This run uses the ASAP7 PDK with modified .lib files. The gates' delay, capacitance and power values were changed, so the results differ from those of the original ASAP7. The other PDK files (.lef, .gds, wire RC) are unchanged.

### src/rtl/cpu_types_pkg.sv
// Shared CPU types: machine word, fetch sequencer states and reset PC.
package cpu_types_pkg;

    localparam int unsigned WORD_W = 32;

    typedef logic [WORD_W-1:0] word_t;

    localparam word_t PC_RESET = 32'h0000_0000;

    typedef enum logic [1:0] {
        FETCH  = 2'd0,
        EXEC   = 2'd1,
        DMEM   = 2'd2,
        HALTED = 2'd3
    } fetch_state_t;

    // Instruction addresses are word aligned; drop the byte offset.
    function automatic word_t align_word(input word_t addr);
        return {addr[WORD_W-1:2], 2'b00};
    endfunction

endpackage

### src/rtl/fetch_request_unit.sv
// Multicycle fetch/sequencer: owns PC and instruction register, sequences the
// data-memory access of each instruction and latches halt.
module fetch_request_unit
    import cpu_types_pkg::*;
#(
    parameter word_t PC_INIT = PC_RESET
) (
    input  logic  CLK,
    input  logic  nRST,
    input  logic  ihit,
    input  word_t iload,
    input  logic  dhit,
    input  logic  dREN_req,
    input  logic  dWEN_req,
    input  logic  halt_req,
    input  word_t next_pc,
    output logic  imemREN,
    output word_t imemaddr,
    output logic  dmemREN,
    output logic  dmemWEN,
    output word_t imemload,
    output word_t pc,
    output word_t pc_plus4,
    output logic  commit,
    output logic  halt
);

    fetch_state_t state_q, state_d;
    word_t        pc_d, imemload_d;
    logic         dren_d, dwen_d;

    assign imemaddr = pc;

    // Next-state, register updates and the combinational retire strobe.
    always_comb begin
        state_d    = state_q;
        pc_d       = pc;
        imemload_d = imemload;
        dren_d     = dmemREN;
        dwen_d     = dmemWEN;
        commit     = 1'b0;
        case (state_q)
            FETCH: begin
                if (ihit) begin
                    imemload_d = iload;
                    state_d    = EXEC;
                end
            end
            EXEC: begin
                if (halt_req) begin
                    state_d = HALTED;
                end else if (dREN_req || dWEN_req) begin
                    dren_d  = dREN_req & ~dWEN_req;
                    dwen_d  = dWEN_req;
                    state_d = DMEM;
                end else begin
                    commit  = 1'b1;
                    pc_d    = align_word(next_pc);
                    state_d = FETCH;
                end
            end
            DMEM: begin
                if (dhit) begin
                    commit  = 1'b1;
                    pc_d    = align_word(next_pc);
                    dren_d  = 1'b0;
                    dwen_d  = 1'b0;
                    state_d = FETCH;
                end
            end
            HALTED: begin
                state_d = HALTED;
            end
            default: begin
                state_d = FETCH;
            end
        endcase
    end

    // Request and halt flags are registered from the next state so they stay Moore.
    always_ff @(posedge CLK or negedge nRST) begin
        if (!nRST) begin
            state_q  <= FETCH;
            pc       <= PC_INIT;
            pc_plus4 <= PC_INIT + 32'd4;
            imemload <= 32'h0000_0000;
            dmemREN  <= 1'b0;
            dmemWEN  <= 1'b0;
            imemREN  <= 1'b1;
            halt     <= 1'b0;
        end else begin
            state_q  <= state_d;
            pc       <= pc_d;
            pc_plus4 <= pc_d + 32'd4;
            imemload <= imemload_d;
            dmemREN  <= dren_d;
            dmemWEN  <= dwen_d;
            imemREN  <= (state_d == FETCH);
            halt     <= (state_d == HALTED);
        end
    end

endmodule
### config.mk
export PLATFORM = asap7
export DESIGN_NAME = fetch_request_unit
export DESIGN_NICKNAME = d
export VERILOG_FILES = /design/src/rtl/cpu_types_pkg.sv /design/src/rtl/fetch_request_unit.sv
export SDC_FILE = /design/constraint.sdc
export NUM_CORES = 1
export LEC_CHECK = 0
export BC_NLDM_LIB_FILES = /design/modified/asap7sc7p5t_AO_RVT_FF_nldm_211120.lib /design/modified/asap7sc7p5t_INVBUF_RVT_FF_nldm_220122.lib /design/modified/asap7sc7p5t_OA_RVT_FF_nldm_211120.lib /design/modified/asap7sc7p5t_SIMPLE_RVT_FF_nldm_211120.lib /design/modified/asap7sc7p5t_SEQ_RVT_FF_nldm_220123.lib
export BUFFER_PORTS_ARGS = -buffer_cell BUFx2_ASAP7_75t_R
export CORE_MARGIN = 2
export CORE_UTILIZATION = 53
export CORNER = BC
export CTS_BUF_LIST = BUFx8_ASAP7_75t_R
export CTS_CLUSTER_DIAMETER = 20
export CTS_CLUSTER_SIZE = 8
export DETAILED_ROUTE_END_ITERATION = 6
export PLACE_DENSITY = 0.89
export SLEW_MARGIN = 20
export SYNTH_ARGS = -nofsm -noshare
export SYNTH_HDL_FRONTEND = slang
export SYNTH_SLANG_ARGS = --single-unit
export TNS_END_PERCENT = 50
### constraint.sdc
# times in ps, capacitances in fF
create_clock -name CLK -period 375 [get_ports CLK]
set_clock_uncertainty 10 [all_clocks]
set_input_delay 18.75 -clock CLK [delete_from_list [all_inputs] [get_ports CLK]]
set_output_delay 18.75 -clock CLK [all_outputs]
set_load 5 [all_outputs]
### asap7_excerpts/config.mk
# Some lines of asap7/config.mk
# A value set with ?= is a default, which the design's own settings replace.
export DONT_USE_CELLS          = *x1p*_ASAP7* *xp*_ASAP7*
export DONT_USE_CELLS          += SDF* ICG*
export IO_PLACER_H             ?= M4
export IO_PLACER_V             ?= M5
export MIN_ROUTING_LAYER       ?= M2
export MIN_CLK_ROUTING_LAYER   ?= M4
export MAX_ROUTING_LAYER       ?= M7
### asap7_excerpts/tech.lef
# Some lines of asap7/lef/asap7_tech_1x_201209.lef
LAYER M2
  TYPE ROUTING ;
  DIRECTION HORIZONTAL ;
  WIDTH 0.018 ;
  PITCH 0.045 0.036 ;
END M2
LAYER M3
  TYPE ROUTING ;
  DIRECTION VERTICAL ;
  PITCH 0.036 ;
  WIDTH 0.018 ;
END M3
LAYER M4
  TYPE ROUTING ;
  DIRECTION HORIZONTAL ;
  PITCH 0.048 ;
  WIDTH 0.024 ;
END M4
LAYER M5
  TYPE ROUTING ;
  DIRECTION VERTICAL ;
  PITCH 0.048 ;
  WIDTH 0.024 ;
END M5
LAYER M6
  TYPE ROUTING ;
  DIRECTION HORIZONTAL ;
  PITCH 0.064 ;
  WIDTH 0.032 ;
END M6
LAYER M7
  TYPE ROUTING ;
  DIRECTION VERTICAL ;
  PITCH 0.064 ;
  WIDTH 0.032 ;
  TYPE ROUTING ;
  DIRECTION VERTICAL ;
END M7
# Some lines of asap7/lef/asap7sc7p5t_28_R_1x_220121a.lef
SITE asap7sc7p5t
  CLASS CORE ;
  SIZE 0.054 BY 0.270 ;
END asap7sc7p5t
### asap7_excerpts/setRC.tcl
# Some lines of asap7/setRC.tcl
# Resistance in kohm and capacitance in fF, per um of wire. Final timing uses extracted values instead.
set_layer_rc -layer M2 -resistance 4.62311E-02 -capacitance 1.84542E-01
set_layer_rc -layer M3 -resistance 3.63251E-02 -capacitance 1.53955E-01
set_layer_rc -layer M4 -resistance 2.03083E-02 -capacitance 1.89434E-01
set_layer_rc -layer M5 -resistance 1.93005E-02 -capacitance 1.71593E-01
set_layer_rc -layer M6 -resistance 1.18619E-02 -capacitance 1.76146E-01
set_layer_rc -layer M7 -resistance 1.25311E-02 -capacitance 1.47030E-01
set_wire_rc -signal -resistance 3.23151E-02 -capacitance 1.73323E-01
set_wire_rc -clock -resistance 5.13971E-02 -capacitance 1.44549E-01
### asap7_excerpts/modified/cells.lib
/* Modified .lib (not the original ASAP7 values) */
/* An excerpt, not the whole library; the values are the modified ones that the flow read. Cells:
   for some kinds of gate, the type with the most instances after synthesis (run 1). It also covers
   part of the worst setup path after synthesis (run 1). Delay tables are given for some arcs of
   that path, cut to the rows and columns near its slews and loads. Of an arc's conditions, only
   those that set its delay on the path are kept. The other tables are samples, cut to their first
   index points. Units and nominal conditions, the same in each file, are given once. Everything
   else is left out. */
/* /design/modified/asap7sc7p5t_AO_RVT_FF_nldm_211120.lib (modified) */
library (asap7sc7p5t_AO_RVT_FF_nldm_211120) {
  delay_model : table_lookup;
  capacitive_load_unit (1,ff);
  leakage_power_unit : "1pW";
  time_unit : "1ps";
  voltage_unit : "1V";
  nom_voltage : 0.77;
  lu_table_template (delay_template_7x7_x1) {
    variable_1 : input_net_transition;
    variable_2 : total_output_net_capacitance;
  }
  power_lut_template (power_template_7x7_x1) {
    variable_1 : input_transition_time;
    variable_2 : total_output_net_capacitance;
  }
  cell (AO21x1_ASAP7_75t_R) {
    area : 0.08748;
    leakage_power () {
      value : 70.533;
    }
    pin (Y) {
      direction : output;
      function : "(A1 * A2) + (B)";
      timing () {
        related_pin : "A1";
        timing_sense : positive_unate;
        timing_type : combinational;
        cell_rise (delay_template_7x7_x1) {
          index_1 ("5, 10, 20");
          index_2 ("0.72, 1.44");
          values ( \
            "16.7355, 19.8228", \
            "17.9271, 21.0195", \
            "19.9001, 23.049" \
          );
        }
      }
      internal_power () {
        related_pin : "B";
        when : "(!A1 * !A2)";
        rise_power (power_template_7x7_x1) {
          index_1 ("5, 10, 20");
          index_2 ("0.72, 1.44, 2.88");
          values ( \
            "0.165669, 0.173463, 0.180222", \
            "0.157714, 0.164127, 0.171123", \
            "0.153056, 0.15887, 0.166258" \
          );
        }
      }
    }
    pin (A1) {
      direction : input;
      capacitance : 0.81221;
    }
    pin (A2) {
      direction : input;
      capacitance : 0.830767;
    }
    pin (B) {
      direction : input;
      capacitance : 0.831147;
    }
  }
}
/* /design/modified/asap7sc7p5t_INVBUF_RVT_FF_nldm_220122.lib (modified) */
library (asap7sc7p5t_INVBUF_RVT_FF_nldm_211120) {
  lu_table_template (delay_template_7x7_x1) {
    variable_1 : input_net_transition;
    variable_2 : total_output_net_capacitance;
  }
  power_lut_template (power_template_7x7_x1) {
    variable_1 : input_transition_time;
    variable_2 : total_output_net_capacitance;
  }
  cell (BUFx12f_ASAP7_75t_R) {
    area : 0.26244;
    pin (Y) {
      direction : output;
      function : "A";
      timing () {
        related_pin : "A";
        timing_sense : positive_unate;
        timing_type : combinational;
        cell_fall (delay_template_7x7_x1) {
          index_1 ("20, 40");
          index_2 ("5.76, 11.52, 23.04");
          values ( \
            "15.6842, 17.3226, 20.0699", \
            "19.7386, 21.461, 24.2992" \
          );
        }
      }
    }
    pin (A) {
      direction : input;
      capacitance : 2.41963;
    }
  }
  cell (BUFx2_ASAP7_75t_R) {
    area : 0.0729;
    leakage_power () {
      value : 107.853;
    }
    pin (Y) {
      direction : output;
      function : "A";
    }
    pin (A) {
      direction : input;
      capacitance : 0.536649;
    }
  }
  cell (INVx1_ASAP7_75t_R) {
    area : 0.04374;
    leakage_power () {
      value : 21.8529;
    }
    pin (Y) {
      direction : output;
      function : "!A";
      internal_power () {
        related_pin : "A";
        rise_power (power_template_7x7_x1) {
          index_1 ("5, 10, 20");
          index_2 ("0.72, 1.44");
          values ( \
            "0.12333, 0.127019", \
            "0.118746, 0.120966", \
            "0.120347, 0.121214" \
          );
        }
      }
    }
    pin (A) {
      direction : input;
      capacitance : 0.793111;
    }
  }
  cell (INVx2_ASAP7_75t_R) {
    area : 0.05832;
    pin (Y) {
      direction : output;
      function : "!A";
      timing () {
        related_pin : "A";
        timing_sense : negative_unate;
        timing_type : combinational;
        cell_rise (delay_template_7x7_x1) {
          index_1 ("5, 10, 20");
          index_2 ("1.44, 2.88, 5.76");
          values ( \
            "5.52701, 7.72369, 12.0951", \
            "7.09352, 9.63808, 13.9334", \
            "9.33261, 12.7271, 17.898" \
          );
        }
      }
    }
    pin (A) {
      direction : input;
      capacitance : 1.53172;
    }
  }
}
/* /design/modified/asap7sc7p5t_OA_RVT_FF_nldm_211120.lib (modified) */
library (asap7sc7p5t_OA_RVT_FF_nldm_211120) {
  lu_table_template (delay_template_7x7_x1) {
    variable_1 : input_net_transition;
    variable_2 : total_output_net_capacitance;
  }
  cell (OA21x2_ASAP7_75t_R) {
    area : 0.10206;
    leakage_power () {
      value : 71.0358;
    }
    pin (Y) {
      direction : output;
      function : "(A1 * B) + (A2 * B)";
    }
    pin (A1) {
      direction : input;
      capacitance : 0.618357;
    }
    pin (A2) {
      direction : input;
      capacitance : 0.64849;
    }
    pin (B) {
      direction : input;
      capacitance : 0.636321;
    }
  }
  cell (OA22x2_ASAP7_75t_R) {
    area : 0.1458;
    pin (Y) {
      direction : output;
      function : "(A1 * B1) + (A1 * B2) + (A2 * B1) + (A2 * B2)";
      timing () {
        related_pin : "B1";
        timing_sense : positive_unate;
        timing_type : combinational;
        when : "(A1 * !A2 * !B2)";
        cell_rise (delay_template_7x7_x1) {
          index_1 ("20, 40");
          index_2 ("1.44, 2.88");
          values ( \
            "26.9698, 30.4242", \
            "31.0821, 34.6287" \
          );
        }
      }
    }
    pin (A1) {
      direction : input;
      capacitance : 0.610814;
    }
    pin (A2) {
      direction : input;
      capacitance : 0.649591;
    }
    pin (B1) {
      direction : input;
      capacitance : 0.563203;
    }
    pin (B2) {
      direction : input;
      capacitance : 0.618206;
    }
  }
}
/* /design/modified/asap7sc7p5t_SIMPLE_RVT_FF_nldm_211120.lib (modified) */
library (asap7sc7p5t_SIMPLE_RVT_FF_nldm_250407) {
  lu_table_template (delay_template_7x7) {
    variable_1 : input_net_transition;
    variable_2 : total_output_net_capacitance;
  }
  cell (AND2x2_ASAP7_75t_R) {
    area : 0.08748;
    cell_leakage_power : 62.1449;
    leakage_power () {
      value : 62.1449;
    }
    pin (Y) {
      direction : output;
      function : "(A * B)";
    }
    pin (A) {
      direction : input;
      capacitance : 0.520285;
    }
    pin (B) {
      direction : input;
      capacitance : 0.53085;
    }
  }
  cell (AND4x1_ASAP7_75t_R) {
    area : 0.10206;
    pin (Y) {
      direction : output;
      function : "(A * B * C * D)";
      timing () {
        related_pin : "D";
        timing_sense : positive_unate;
        timing_type : combinational;
        cell_rise (delay_template_7x7) {
          index_1 ("20, 40");
          index_2 ("1.44, 2.88, 5.76");
          values ( \
            "34.4014, 40.7801, 51.8709", \
            "36.3913, 42.8751, 54.077" \
          );
        }
      }
    }
    pin (A) {
      direction : input;
      capacitance : 0.604983;
    }
    pin (B) {
      direction : input;
      capacitance : 0.56475;
    }
    pin (C) {
      direction : input;
      capacitance : 0.563142;
    }
    pin (D) {
      direction : input;
      capacitance : 0.579652;
    }
  }
  cell (NAND2x1_ASAP7_75t_R) {
    area : 0.08748;
    cell_leakage_power : 92.0087;
    leakage_power () {
      value : 92.0087;
    }
    pin (Y) {
      direction : output;
      function : "(!A) + (!B)";
      timing () {
        related_pin : "A";
        timing_sense : negative_unate;
        timing_type : combinational;
        cell_rise (delay_template_7x7) {
          index_1 ("5, 10");
          index_2 ("0.72, 1.44");
          values ( \
            "7.67739, 9.65963", \
            "9.30004, 11.2941" \
          );
        }
      }
    }
    pin (A) {
      direction : input;
      capacitance : 1.30557;
    }
    pin (B) {
      direction : input;
      capacitance : 1.30747;
    }
  }
  cell (NOR2x1_ASAP7_75t_R) {
    area : 0.08748;
    cell_leakage_power : 44.9554;
    leakage_power () {
      value : 44.9554;
    }
    pin (Y) {
      direction : output;
      function : "(!A * !B)";
      timing () {
        related_pin : "A";
        timing_sense : negative_unate;
        timing_type : combinational;
        cell_rise (delay_template_7x7) {
          index_1 ("5, 10, 20");
          index_2 ("0.72, 1.44, 2.88");
          values ( \
            "6.31528, 8.07355, 11.5125", \
            "7.44964, 9.26403, 12.7202", \
            "8.91106, 11.0743, 14.9147" \
          );
        }
      }
    }
    pin (A) {
      direction : input;
      capacitance : 1.42717;
    }
    pin (B) {
      direction : input;
      capacitance : 1.44649;
    }
  }
  cell (OR4x1_ASAP7_75t_R) {
    area : 0.10206;
    cell_leakage_power : 82.631;
    leakage_power () {
      value : 82.631;
    }
    pin (Y) {
      direction : output;
      function : "(A) + (B) + (C) + (D)";
    }
    pin (A) {
      direction : input;
      capacitance : 0.722623;
    }
    pin (B) {
      direction : input;
      capacitance : 0.67501;
    }
    pin (C) {
      direction : input;
      capacitance : 0.673567;
    }
    pin (D) {
      direction : input;
      capacitance : 0.693487;
    }
  }
  cell (OR5x1_ASAP7_75t_R) {
    area : 0.11664;
    pin (Y) {
      direction : output;
      function : "(A) + (B) + (C) + (D) + (E)";
      timing () {
        related_pin : "E";
        timing_sense : positive_unate;
        timing_type : combinational;
        cell_fall (delay_template_7x7) {
          index_1 ("5, 10, 20");
          index_2 ("0.72, 1.44, 2.88");
          values ( \
            "38.4401, 42.3137, 48.5987", \
            "39.4596, 43.3235, 49.6218", \
            "41.2339, 45.101, 51.3904" \
          );
        }
      }
    }
    pin (A) {
      direction : input;
      capacitance : 0.624074;
    }
    pin (B) {
      direction : input;
      capacitance : 0.574726;
    }
    pin (C) {
      direction : input;
      capacitance : 0.572521;
    }
    pin (D) {
      direction : input;
      capacitance : 0.572968;
    }
    pin (E) {
      direction : input;
      capacitance : 0.617814;
    }
  }
  cell (TIEHIx1_ASAP7_75t_R) {
    area : 0.04374;
    cell_leakage_power : 0.536205;
    leakage_power () {
      value : 0.536205;
    }
    pin (H) {
      direction : output;
      function : "1";
    }
  }
  cell (XNOR2x2_ASAP7_75t_R) {
    area : 0.16038;
    cell_leakage_power : 103.425;
    leakage_power () {
      value : 103.425;
    }
    pin (Y) {
      direction : output;
      function : "(A * B) + (!A * !B)";
      timing () {
        related_pin : "A";
        timing_sense : non_unate;
        timing_type : combinational;
        cell_rise (delay_template_7x7) {
          index_1 ("5, 10");
          index_2 ("1.44, 2.88, 5.76");
          values ( \
            "15.3441, 17.022, 20.0344", \
            "16.1991, 17.881, 20.8903" \
          );
        }
      }
    }
    pin (A) {
      direction : input;
      capacitance : 1.19046;
    }
    pin (B) {
      direction : input;
      capacitance : 1.11577;
    }
  }
}
/* /design/modified/asap7sc7p5t_SEQ_RVT_FF_nldm_220123.lib (modified) */
library (asap7sc7p5t_SEQ_RVT_FF_nldm_220123) {
  lu_table_template (delay_template_7x7) {
    variable_1 : input_net_transition;
    variable_2 : total_output_net_capacitance;
  }
  power_lut_template (passive_power_template_7x1) {
    variable_1 : input_transition_time;
  }
  cell (DFFASRHQNx1_ASAP7_75t_R) {
    area : 0.37908;
    leakage_power () {
      value : 247.872;
    }
    pin (QN) {
      direction : output;
      function : "IQN";
      timing () {
        related_pin : "CLK";
        timing_sense : non_unate;
        timing_type : rising_edge;
        cell_fall (delay_template_7x7) {
          index_1 ("5, 10");
          index_2 ("2.88, 5.76");
          values ( \
            "61.2511, 73.8708", \
            "63.2658, 75.8816" \
          );
        }
      }
    }
    pin (CLK) {
      direction : input;
      capacitance : 0.442774;
      internal_power () {
        when : "(!D * !RESETN * !SETN * !QN)";
        rise_power (passive_power_template_7x1) {
          index_1 ("5, 10, 20");
          values ( \
            "0.357915, 0.352736, 0.34772" \
          );
        }
      }
    }
    pin (D) {
      direction : input;
      capacitance : 0.548618;
    }
    pin (RESETN) {
      direction : input;
      capacitance : 0.70656;
    }
    pin (SETN) {
      direction : input;
      capacitance : 1.02472;
    }
    ff (IQN,IQNN) {
      clear : "!SETN";
      clocked_on : "CLK";
      next_state : "!D";
      preset : "!RESETN";
    }
  }
}
Results with the modified .lib:
Cells and area after synthesis (run 1), for the excerpt's cell types
{"cell_type": "INVx1", "count": 115, "area_um2": 5.030}
{"cell_type": "DFFASRHQNx1", "count": 100, "area_um2": 37.908}
{"cell_type": "AO21x1", "count": 61, "area_um2": 5.336}
{"cell_type": "BUFx2", "count": 49, "area_um2": 3.572}
{"cell_type": "AND2x2", "count": 38, "area_um2": 3.324}
{"cell_type": "OA21x2", "count": 12, "area_um2": 1.225}
{"cell_type": "OR4x1", "count": 12, "area_um2": 1.225}
{"cell_type": "NAND2x1", "count": 12, "area_um2": 1.050}
{"cell_type": "XNOR2x2", "count": 9, "area_um2": 1.443}
{"cell_type": "AND4x1", "count": 8, "area_um2": 0.816}
{"cell_type": "NOR2x1", "count": 7, "area_um2": 0.612}
{"cell_type": "INVx2", "count": 4, "area_um2": 0.233}
{"cell_type": "BUFx12f", "count": 3, "area_um2": 0.787}
{"cell_type": "OA22x2", "count": 3, "area_um2": 0.437}
{"cell_type": "OR5x1", "count": 3, "area_um2": 0.350}
{"cell_type": "TIEHIx1", "count": 1, "area_um2": 0.044}
{"cell_type": "other types (23)", "count": 109, "area_um2": 11.781}
{"cell_type": "total", "count": 546, "area_um2": 75.174}

Slew, load and delay along the worst setup path after synthesis (run 1)
Ideal clock, no wire load.
{"block": "synth_path_start", "kind": "register to register", "launch_clk_at_ps": 0.0}
{"cell_type": "DFFASRHQNx1", "arc": "CLK->QN", "edge_in_out": "rise->fall", "in_slew_ps": 0.0, "load_fF": 3.21, "arc_delay_ps": 60.7, "out_arrival_ps": 60.7}
{"cell_type": "BUFx12f", "arc": "A->Y", "edge_in_out": "fall->fall", "in_slew_ps": 37.2, "load_fF": 11.14, "arc_delay_ps": 20.8, "out_arrival_ps": 81.4}
{"cell_type": "OR5x1", "arc": "E->Y", "edge_in_out": "fall->fall", "in_slew_ps": 9.5, "load_fF": 0.64, "arc_delay_ps": 38.9, "out_arrival_ps": 120.4}
{"cell_type": "BUFx3", "arc": "A->Y", "edge_in_out": "fall->fall", "in_slew_ps": 13.3, "load_fF": 6.52, "arc_delay_ps": 18.4, "out_arrival_ps": 138.8}
{"cell_type": "AND2x4", "arc": "B->Y", "edge_in_out": "fall->fall", "in_slew_ps": 13.1, "load_fF": 4.67, "arc_delay_ps": 23.0, "out_arrival_ps": 161.7}
{"cell_type": "INVx2", "arc": "A->Y", "edge_in_out": "fall->rise", "in_slew_ps": 12.5, "load_fF": 1.83, "arc_delay_ps": 8.4, "out_arrival_ps": 170.2}
{"cell_type": "BUFx3", "arc": "A->Y", "edge_in_out": "rise->rise", "in_slew_ps": 9.9, "load_fF": 7.96, "arc_delay_ps": 18.3, "out_arrival_ps": 188.4}
{"cell_type": "AO21x1", "arc": "A1->Y", "edge_in_out": "rise->rise", "in_slew_ps": 17.6, "load_fF": 0.56, "arc_delay_ps": 18.8, "out_arrival_ps": 207.2}
{"cell_type": "AND4x1", "arc": "C->Y", "edge_in_out": "rise->rise", "in_slew_ps": 10.1, "load_fF": 2.84, "arc_delay_ps": 39.0, "out_arrival_ps": 246.2}
{"cell_type": "AND4x1", "arc": "D->Y", "edge_in_out": "rise->rise", "in_slew_ps": 30.6, "load_fF": 2.19, "arc_delay_ps": 38.8, "out_arrival_ps": 285.0}
{"cell_type": "OA22x2", "arc": "B1->Y", "edge_in_out": "rise->rise", "in_slew_ps": 25.9, "load_fF": 0.55, "arc_delay_ps": 26.0, "out_arrival_ps": 311.1}
{"block": "synth_path_end", "arrival_ps": 311.1, "required_time_ps": 345.6, "slack_ps": 34.5}

Results with the modified .lib:
==> out/summary.txt, run 1 <==
Status -> complete, no violations
Final period util -> 0.9693
WS Path Type -> flip-flop to flip-flop
Initial Util -> 0.5475
CTS buffer count -> 9
Worst-case clock buffer depth -> 2
Number of port buffers -> 201
Crit end category -> flip-flop
Final setup violation count -> 0
Hold_sp -> next_pc[31]
Share of the synthesized area in the top cell type -> 0.5043
Gr usage total -> 0.09204
Clock Latency Late Sink -> 38 ps
Register area share after synthesis -> 0.5043
Vias in the first global route -> 5,555
Post-layout nets -> 919
Fin. max-slew vios -> 0
CTS sink cnt -> 100
F_max -> 2751 MHz
Worst Path Required -> 387 ps
Layout area overhead -> 29.93%
Fin cells -> 939
CTS tree -> built
RSZ-0062 raised after global routing -> no
First-pass GRT wire length -> 2949 µm
Final hold vios -> 0
Final wirelength -> 1985 µm
Synth Register Bits -> 100
Total die area -> 253.1 µm²
Pwr per Cell Area -> 25,470 mW/mm²
Die Y -> 15.91 µm
Sw Share -> 0.4749
Syn Area/Cell -> 0.1377 µm²
Antenna diodes -> 0
GRT overflow -> 0
DR iter-0 viols -> 152
Crit-path max FO -> 19
Core area -> 137.3 µm²
Mapped Cells -> 546
Antenna-violating nets left -> 0
CTS resizes -> 0
Post-Place Cells -> 888
Largest net degree at the start of global routing -> 49
Setup_tns -> 0 ps
Mapped Area -> 75.17 µm²
Max Cap Viol -> 0
Power share of the clock group -> 0.088
Cell internal pwr -> 1306 µW
Hpwl dp -> 1545 µm
Leakage -> 0.04944 µW
Max IR drop VDD -> 9310 µV
Vias post-DR -> 6,096
Tot Pwr -> 2488 µW
Post-synthesis cell type count -> 39
Slew at the pin closest to its max-slew limit -> 144.0 ps
Hold depth -> 3
Final design utilization -> 0.7114
Worst slack, placed -> 17.35 ps
P_sw -> 1181 µW
Largest cells by area after synthesis -> DFFASRHQNx1 (50%), AO21x1 (7.1%), INVx1 (6.7%)
Via-per-instance ratio -> 6.492
Hold WC Path Type -> primary input to flip-flop
R2r endpoint -> pc_plus4[31]
Final Worst Setup Slack -> 11.51 ps
# rows -> 43
Post-synth ARST share -> 1.000
Comb power frac -> 0.598
Sequential group share of total power -> 0.314
Crit path time final -> 363.5 ps
YS warnings -> 1
Critical Path Source Type -> flip-flop
R2R depth -> 9
Die Wd -> 15.91 µm
Max_slew headroom -> 0.5500
Worst hold endpoint -> imemaddr[31]
Dominant cell type by area after synthesis -> DFFASRHQNx1
CTS root buf -> BUFx8
Reg-to-reg slack, setup -> 12 ps
Clk slew on worst S/H paths -> 14 ps
Reg2reg start -> state_q[0]
H-tree levels -> 3
WL/cell -> 2.114 µm
Layout cell share with drive strength beyond 1 -> 0.4220
Io pins -> 204
Gpl congestion -> 0.5827
Top_reg_cell synth -> DFFASRHQNx1
DRC violations left -> 0
WP data arrival -> 376 ps
Router iterations before antenna repair -> 4
-- placed cells by master, fill, tap and decap left out, types with 2 or more instances in the layout --
master       synthesis  routed
AND2x2              38      38
AND2x4               2       2
AND3x1              33      33
AND4x1               8       8
AND5x1               5       5
AO21x1              61      61
AO21x2               3       3
AO22x2               3       3
AOI21x1             10      10
AOI22x1              2       2
BUFx2               49     235
BUFx3                6      15
BUFx8                0       9
DFFASRHQNx1        100     100
INVx1              115     116
INVx2                4       7
INVx4                0       2
NAND2x1             12      12
NAND3x1              2       2
NOR2x1               7       7
NOR3x1               2       2
OA211x2              5       5
OA21x2              12      12
OA22x2               3       3
OAI21x1              9       9
OR2x2                4       4
OR3x1               10      10
OR4x1               12      12
OR5x1                3       3
TIEHIx1              1     100
XNOR2x2              9       9
XOR2x2               5       5
-- metal layers --
layer,share of wire,wire length (µm),global-route usage
M6,0,0,0
M3,0.45,898,0.1791
M2,0.31,616,0.1899
M5,0.057,114,0.03152
M7,0,0,0
M4,0.18,356,0.05278
-- critical path, stage by stage (launching register included) --
cell,delay (ps)
DFFASRHQNx1,52
BUFx3,24
INVx1,13
AND4x1,21
BUFx3,24
OR4x1,43
AO22x2,42
OR4x2,52
OR4x1,42
XNOR2x2,17
-- power groups by stage --
stage          Clock, µW  Combinational, µW  Sequential [µW]
2_1_floorplan          0               1210              783
3_3_place_gp           0               1460              787
3_5_place_dp           0               1480              790
4_1_cts              223               1490              780
5_1_grt              235               1540              788
6_report             220               1490              780
-- worst max-delay path by stage --
stage,from,to,slack (ps)
floorplan,state_q[0],pc_plus4[29],34
global placement,state_q[0],pc_plus4[29],21
detailed placement,state_q[0],pc_plus4[29],17
CTS,state_q[0],pc_plus4[29],14
global route,state_q[0],pc_plus4[29],0.7
finish,state_q[0],pc_plus4[31],12
-- registers in the layout, summed over array words and instances (netlist names) --
name and flops:
imemREN 1, halt 1, imemload 32, dmemWEN 1, imemaddr 30, dmemREN 1
state_q 2, pc_plus4 32
-- Yosys cell counts, drive strengths merged, types with 4 or more instances --
| cell | number |
|---|---|
| AND2 | 40 |
| AND3 | 33 |
| AND4 | 9 |
| AND5 | 5 |
| AO21 | 64 |
| AOI21 | 10 |
| BUF | 59 |
| DFFASRHQN | 100 |
| INV | 120 |
| NAND2 | 13 |
| NOR2 | 8 |
| OA21 | 12 |
| OA211 | 5 |
| OAI21 | 9 |
| OR2 | 4 |
| OR3 | 11 |
| OR4 | 13 |
| XNOR2 | 9 |
| XOR2 | 6 |
-- metrics by stage --
| step | cell area, µm² | hold WS [ps] |
|---|---|---|
| after floorplan | 79.50 | -25.04 |
| after global placement | 93.04 | 28.09 |
| after detailed placement | 93.04 | 30.03 |
| after CTS | 97.37 | 0.02846 |
| after global routing | 97.67 | 0.01738 |
| final | 97.67 | 0.5757 |
-- kinds of logic (layout without fill, tap and decap cells) --
logic type / count (synthesis) / in the layout / synth area share
compound gates: 108 / 108 / 0.1441
xor+xnor: 15 / 15 / 0.03220
buf+inv: 179 / 387 / 0.1375
flops: 100 / 100 / 0.5043
other cells: 1 / 100 / 0.0005818
simple gates: 143 / 143 / 0.1813
-- layout make-up --
cell class              count  area, µm²
clock buffers               9      1.575
clock inverters             7     0.4957
fillers                   652      39.63
inverters                 120      5.336
multi-input cells         266      26.89
flip-flops and latches    100      37.91
well taps                  86      2.508
tie cells                 100      4.374
repair buffers            251      18.59
-- what timing repair did --
item | 4_1_cts | 5_1_grt
hold buffers | 31 | 3
setup buffers | 0 | 1
endpoints found under the setup margin | 0 | 1
endpoints found under the hold margin | 76 | 3
Note: power is estimated with default switching activity, not from simulation.
==> run 2, diff against run 1 <==
--- a/config.mk
+++ b/config.mk
@@ -5,8 +5,9 @@
 export SDC_FILE = /design/constraint.sdc
 export NUM_CORES = 1
 export LEC_CHECK = 0
+export ABC_AREA = 0
 export BC_NLDM_LIB_FILES = /design/modified/asap7sc7p5t_AO_RVT_FF_nldm_211120.lib /design/modified/asap7sc7p5t_INVBUF_RVT_FF_nldm_220122.lib /design/modified/asap7sc7p5t_OA_RVT_FF_nldm_211120.lib /design/modified/asap7sc7p5t_SIMPLE_RVT_FF_nldm_211120.lib /design/modified/asap7sc7p5t_SEQ_RVT_FF_nldm_220123.lib
-export BUFFER_PORTS_ARGS = -buffer_cell BUFx2_ASAP7_75t_R
+export BUFFER_PORTS_ARGS = -buffer_cell BUFx4_ASAP7_75t_R
 export CORE_MARGIN = 2
 export CORE_UTILIZATION = 53
 export CORNER = BC
Results with the modified .lib:
==> run 2 against run 1 <==
  * Global-route usage increased by 0.052 points
  * Design area increased by 3.9%
  * Register-to-register slack got worse by 4 ps
  * Non-clock buffer count decreased by 30
  * Routed wire length decreased by 1.2%
  * Sequential share of layout area decreased by 1.5 points
  * Sequential power about the same
  * Total power increased by 5.2%
==> out/summary.txt, run 2 (same netlist as run 1, synthesis figures left out) <==
Pwr per Cell Area -> 25,800 mW/mm² (+1.3%)
CTS sink cnt -> 100 (unchanged)
R2r endpoint -> pc_plus4[29]
Hpwl dp -> 1586 µm (+2.6%)
CTS buffer count -> 9 (unchanged)
Post-layout nets -> 889 (-3.3%)
DRC violations left -> 0 (unchanged)
CP Cell Sequence -> BUFx3 -> XOR2x2 -> AND5x1 -> OAI21x1 -> AOI22x1 -> AND4x2 -> AND4x1 -> OA22x2
F_max -> 2721 MHz (-1.1%)
Worst Path Required -> 386 ps (-2 ps)
Fill count -> 693 (+6.3%)
Via-per-instance ratio -> 6.490 (about the same)
Max Cap Viol -> 0 (unchanged)
Max IR drop VDD -> 9903 µV (+6.4%)
Crit-path max FO -> 16 (-3)
Commonest non-fill, non-tap cell in the layout -> BUFx4
Crit path time final -> 367.5 ps (+3.958 ps)
Final setup violation count -> 0 (unchanged)
Register area -> 37.91 µm² (unchanged)
RSZ-0062 raised after global routing -> no
Vias post-DR -> 5,899 (-3.2%)
Clock Latency Late Sink -> 38 ps (about the same)
WP data arrival -> 378 ps (+2 ps)
Fin. max-slew vios -> 0 (unchanged)
Hold WC Path Type -> primary input to asynchronous set/reset pin
Final wirelength -> 1962 µm (-1.2%)
Worst-case clock buffer depth -> 2 (unchanged)
GRT overflow -> 0 (unchanged)
Clk slew on worst S/H paths -> 13 ps (about the same)
WL/cell -> 2.158 µm (+2.1%)
Critical Path Source Type -> flip-flop
Die Wd -> 15.91 µm (unchanged)
Setup_tns -> 0 ps (unchanged)
Layout cell share with drive strength beyond 1 -> 0.4034 (-0.01864)
Router iterations before antenna repair -> 3 (-1)
DR iter-0 viols -> 141 (-7.2%)
H-tree levels -> 3 (unchanged)
Leakage -> 0.05554 µW (+12%)
CTS root buf -> BUFx8
Antenna-violating nets left -> 0 (unchanged)
Largest net degree at the start of global routing -> 99 (+100%)
CP delay by family, top -> simple AND/OR/NAND/NOR gates
Crit path largest cell delay -> 55 ps (+2 ps)
Final period util -> 0.9799 (+0.01055)
Total die area -> 253.1 µm² (unchanged)
Number of port buffers -> 201 (unchanged)
Crit end category -> flip-flop
Vias in the first global route -> 5,433 (-2.2%)
Status -> complete, no violations
Slew at the pin closest to its max-slew limit -> 232.2 ps (+88.23 ps)
WS Path Type -> flip-flop to flip-flop
Reg2reg start -> state_q[0]
Most frequent cells in the layout -> BUFx4 (201), INVx1 (115), DFFASRHQNx1 (100), TIEHIx1 (100), AO21x1 (61)
CTS tree -> built
Reg-to-reg slack, setup -> 8 ps (-4 ps)
Io pins -> 204 (unchanged)
Core area -> 137.3 µm² (unchanged)
Layout area overhead -> 35.01%
Initial Util -> 0.5475 (unchanged)
First-pass GRT wire length -> 2962 µm (+0.44%)
R2R depth -> 8 (-1)
# rows -> 43 (unchanged)
Max stage delay cell, worst path -> AND4x2
Final hold vios -> 0 (unchanged)
Die Y -> 15.91 µm (unchanged)
Antenna diodes -> 0 (unchanged)
Gr usage total -> 0.09256 (+0.0005220)
Multi-input logic area -> 26.87 µm² (about the same)
Gpl congestion -> 0.5716 (-1.9%)
Max_slew headroom -> 0.2742 (-0.2757)
Worst path bufs/invs -> 1 (-2)
Final design utilization -> 0.7392 (+0.02782)
run 2: cell type report:
type | count | area share
clock buffers | 10 | 0.01724
clock inverters | 6 | 0.004597
inverters | 120 | 0.05258
multi-input cells | 266 | 0.2648
flip-flops and latches | 100 | 0.3735
well taps | 86 | 0.02471
tie cells | 100 | 0.04310
repair buffers | 221 | 0.2195
run 2: report_power, final:
| part | leakage, µW | switching, µW | internal (µW) | total, µW |
|---|---|---|---|---|
| clock | 0.00211 | 136 | 97.1 | 233 |
| combinational | 0.0391 | 958 | 646 | 1600 |
| sequential | 0.0144 | 84.1 | 697 | 781 |
run 2: metrics by stage:
stage          cell area [µm²]  std cells  hold WS [ps]  total power, µW  worst slack (ps)
2_1_floorplan            79.50        645        -25.04             1990             34.48
3_3_place_gp             98.78        886         27.23             2375             15.57
5_1_grt                  101.5        909         1.800             2698             2.335
6_report                 101.5        909         1.163             2618             7.549
3_5_place_dp             98.78        886         27.54             2396             10.54
4_1_cts                  101.4        908        0.6184             2627             7.638
run 2: what timing repair did:
item | in CTS | in global routing
endpoints found under the hold margin | 74 | 18
endpoints found under the setup margin | 0 | 1
gates resized for setup | 0 | 1
setup buffers | 0 | 0
hold buffers | 6 | 1
run 2: worst max path at each step:
stage / slack [ps] / cells past startpoint / end / from
6_report: 8 / 8 / pc_plus4[29] / state_q[0]
4_1_cts: 8 / 8 / pc_plus4[29] / state_q[1]
3_5_place_dp: 11 / 8 / pc_plus4[29] / state_q[0]
3_3_place_gp: 16 / 8 / pc_plus4[29] / state_q[0]
2_1_floorplan: 34 / 10 / pc_plus4[29] / state_q[0]
5_1_grt: 2 / 8 / pc_plus4[29] / state_q[0]
run 2: layer usage:
layer | GRT usage | wire length (µm) | share of wire
M2 | 0.1952 | 640 | 0.33
M3 | 0.1747 | 875 | 0.45
M4 | 0.05341 | 333 | 0.17
M5 | 0.03396 | 113 | 0.058
M6 | 0 | 0 | 0
M7 | 0 | 0 | 0
run 2: worst register-to-register path, delay by kind of cell (launching register included):
kind	cells	stage delay (ps)
XOR/XNOR	1	33
AO/OA/AOI/OAI	3	84
flip-flops	1	52
AND/OR/NAND/NOR	3	147
buffers and inverters	1	24
==> run 3, diff against run 2 <==
--- a/config.mk
+++ b/config.mk
@@ -7,15 +7,15 @@
 export LEC_CHECK = 0
 export ABC_AREA = 0
 export BC_NLDM_LIB_FILES = /design/modified/asap7sc7p5t_AO_RVT_FF_nldm_211120.lib /design/modified/asap7sc7p5t_INVBUF_RVT_FF_nldm_220122.lib /design/modified/asap7sc7p5t_OA_RVT_FF_nldm_211120.lib /design/modified/asap7sc7p5t_SIMPLE_RVT_FF_nldm_211120.lib /design/modified/asap7sc7p5t_SEQ_RVT_FF_nldm_220123.lib
-export BUFFER_PORTS_ARGS = -buffer_cell BUFx4_ASAP7_75t_R
 export CORE_MARGIN = 2
-export CORE_UTILIZATION = 53
+export CORE_UTILIZATION = 60
 export CORNER = BC
 export CTS_BUF_LIST = BUFx8_ASAP7_75t_R
 export CTS_CLUSTER_DIAMETER = 20
 export CTS_CLUSTER_SIZE = 8
 export DETAILED_ROUTE_END_ITERATION = 6
-export PLACE_DENSITY = 0.89
+export DONT_BUFFER_PORTS = 1
+export PLACE_DENSITY = 0.83
 export SLEW_MARGIN = 20
 export SYNTH_ARGS = -nofsm -noshare
 export SYNTH_HDL_FRONTEND = slang
Results with the modified .lib:
==> run 3 against run 2 <==
  * Cell count fell by 13%
  * Utilization decreased by 1.1 points
  * Critical path type unchanged
  * Design area down 14%
  * Largest cell class unchanged
  * Die area down 8.8%
==> out/summary.txt, run 3 (same netlist as run 1, synthesis figures left out) <==
Critical Path Source Type -> flip-flop
F_max -> 2747 MHz (+0.95%)
Total die area -> 230.8 µm² (-8.8%)
Max IR drop VDD -> 14,360 µV (+45%)
Crit path largest cell delay -> 52 ps (-3 ps)
Setup bufs post-CTS -> 0 (unchanged)
Final period util -> 0.9707 (-0.009209)
Crit end category -> flip-flop
CTS root buf -> BUFx8
Hold depth -> 3
Router iterations before antenna repair -> 4 (+1)
Final wirelength -> 1820 µm (-7.2%)
Final hold vios -> 0 (unchanged)
CTS sink cnt -> 100 (unchanged)
R2R depth -> 10 (+2)
Worst slack, placed -> 17.52 ps (+6.983 ps)
Die Wd -> 15.19 µm (-4.5%)
CTS tree -> built
DRC violations left -> 0 (unchanged)
Via-per-instance ratio -> 6.876 (+6.0%)
WS Path Type -> flip-flop to flip-flop
Die Y -> 15.19 µm (-4.5%)
Worst-case clock buffer depth -> 2 (unchanged)
Gr usage total -> 0.09292 (+0.0003563)
Vias in the first global route -> 5,045 (-7.1%)
Fin. max-slew vios -> 0 (unchanged)
CTS buffer count -> 9 (unchanged)
Hpwl dp -> 1295 µm (-18%)
Area after DPL -> 78.67 µm² (-20%)
WP data arrival -> 375 ps (-3 ps)
H-tree levels -> 3 (unchanged)
Commonest non-fill, non-tap cell in the layout -> INVx1
GRT overflow -> 0 (unchanged)
Io pins -> 204 (unchanged)
Vias post-DR -> 5,432 (-7.9%)
Leakage -> 0.04228 µW (-24%)
Final Worst Setup Slack -> 11.00 ps (+3.453 ps)
Crit path time final -> 364.0 ps (-3.453 ps)
WL/cell -> 2.304 µm (+6.7%)
Most frequent cells in the layout -> INVx1 (115), DFFASRHQNx1 (100), TIEHIx1 (100), BUFx2 (87), AO21x1 (61)
Hold WC Path Type -> primary input to flip-flop
Pwr per Cell Area -> 26,280 mW/mm² (+1.9%)
Max stage delay cell, worst path -> DFFASRHQNx1
RSZ-0062 raised after global routing -> no
Layout cell share with drive strength beyond 1 -> 0.3070 (-0.09636)
DR iter-0 viols -> 155 (+9.9%)
Clk slew on worst S/H paths -> 13 ps (about the same)
Status -> complete, no violations
Number of port buffers -> 0 (-100%)
Initial Util -> 0.6257 (+0.07821)
Post-route cell area -> 87.51 µm² (-14%)
Critical Path Source -> state_q[0]
Gpl congestion -> 0.5780 (+1.1%)
Reg2reg start -> state_q[0]
Largest net degree at the start of global routing -> 99 (unchanged)
Slew at the pin closest to its max-slew limit -> 119.2 ps (-113.1 ps)
Core area -> 120.1 µm² (-12%)
Antenna diodes -> 0 (unchanged)
# rows -> 40 (-7.0%)
First-pass GRT wire length -> 2715 µm (-8.3%)
Max Cap Viol -> 0 (unchanged)
Post-layout nets -> 776 (-13%)
Layout area overhead -> 16.41%
Setup_tns -> 0 ps (unchanged)
Antenna-violating nets left -> 0 (unchanged)
Hold_sp -> next_pc[3]
Clock Latency Late Sink -> 38 ps (about the same)
Crit-path max FO -> 22 (+6)
Max_slew headroom -> 0.6276 (+0.3534)
Final setup violation count -> 0 (unchanged)
Worst Path Required -> 386 ps (about the same)
CP Cell Sequence -> BUFx3 -> NAND2x2 -> OR2x2 -> AND2x4 -> INVx2 -> BUFx3 -> AND3x1 -> AO21x2 -> AND3x1 -> XOR2x2
[run 3: power breakdown]
part / total (µW) / switching [µW] / internal, µW
sequential: 780 / 83.6 / 696
clock: 224 / 128 / 95.6
combinational: 1300 / 903 / 393
total: 2300 / 1120 / 1180
[run 3: area by class of cell]
cell class                      instances  area, µm²
Clock buffer                           10      1.750
Sequential cell                       100      37.91
Tie cell                              100      4.374
Multi-Input combinational cell        266      26.89
Inverter                              120      5.336
Timing Repair Buffer                  108      8.529
Clock inverter                          6     0.3937
Tap cell                               80      2.333
Fill cell                             542      32.63
[run 3: critical path: cells and delay by family, from the launching register on]
family / cells / cell delay (ps)
AOI/OAI and AO/OA: 1 / 25
buffers and inverters: 3 / 76
and+or+nand+nor: 5 / 151
xor gates and xnor gates: 1 / 22
DFF: 1 / 52
[run 3: repair_timing]
action,4_1_cts,5_1_grt
endpoints found under the setup margin,0,0
hold endpoints to repair,159,3
hold buffers,86,3
[run 3: path summary, 6_finish.rpt]
check                               end  slack, ps
min reg2reg                     dmemREN         54
max                         pc_plus4[6]         11
max reg2reg                 pc_plus4[6]         11
max in group asynchronous  imemaddr[15]        304
min                         imemaddr[3]        0.7
min in group asynchronous   pc_plus4[2]          6
[run 3: per-stage QoR]
stage	total power, µW	instances	hold slack, ps	util
global route	2365	790	0.02914	0.7284
floorplan	1990	645	-25.04	-
detailed placement	2044	685	-6.996	0.6549
finish	2300	790	0.6516	0.7284
global placement	2031	685	-6.987	0.6549
CTS	2298	787	0.003039	0.7266
[run 3: routing by layer]
| metal | routed length (µm) | part of all wire | GRT usage | vias up |
|---|---|---|---|---|
| M7 | 0 | 0 | 0 | - |
| M6 | 0 | 0 | 0 | 0 |
| M5 | 96 | 0.053 | 0.02858 | 0 |
| M4 | 342 | 0.19 | 0.05686 | 141 |
| M3 | 846 | 0.46 | 0.1860 | 546 |
| M2 | 534 | 0.29 | 0.1860 | 2831 |
| M1 | - | - | - | 1914 |
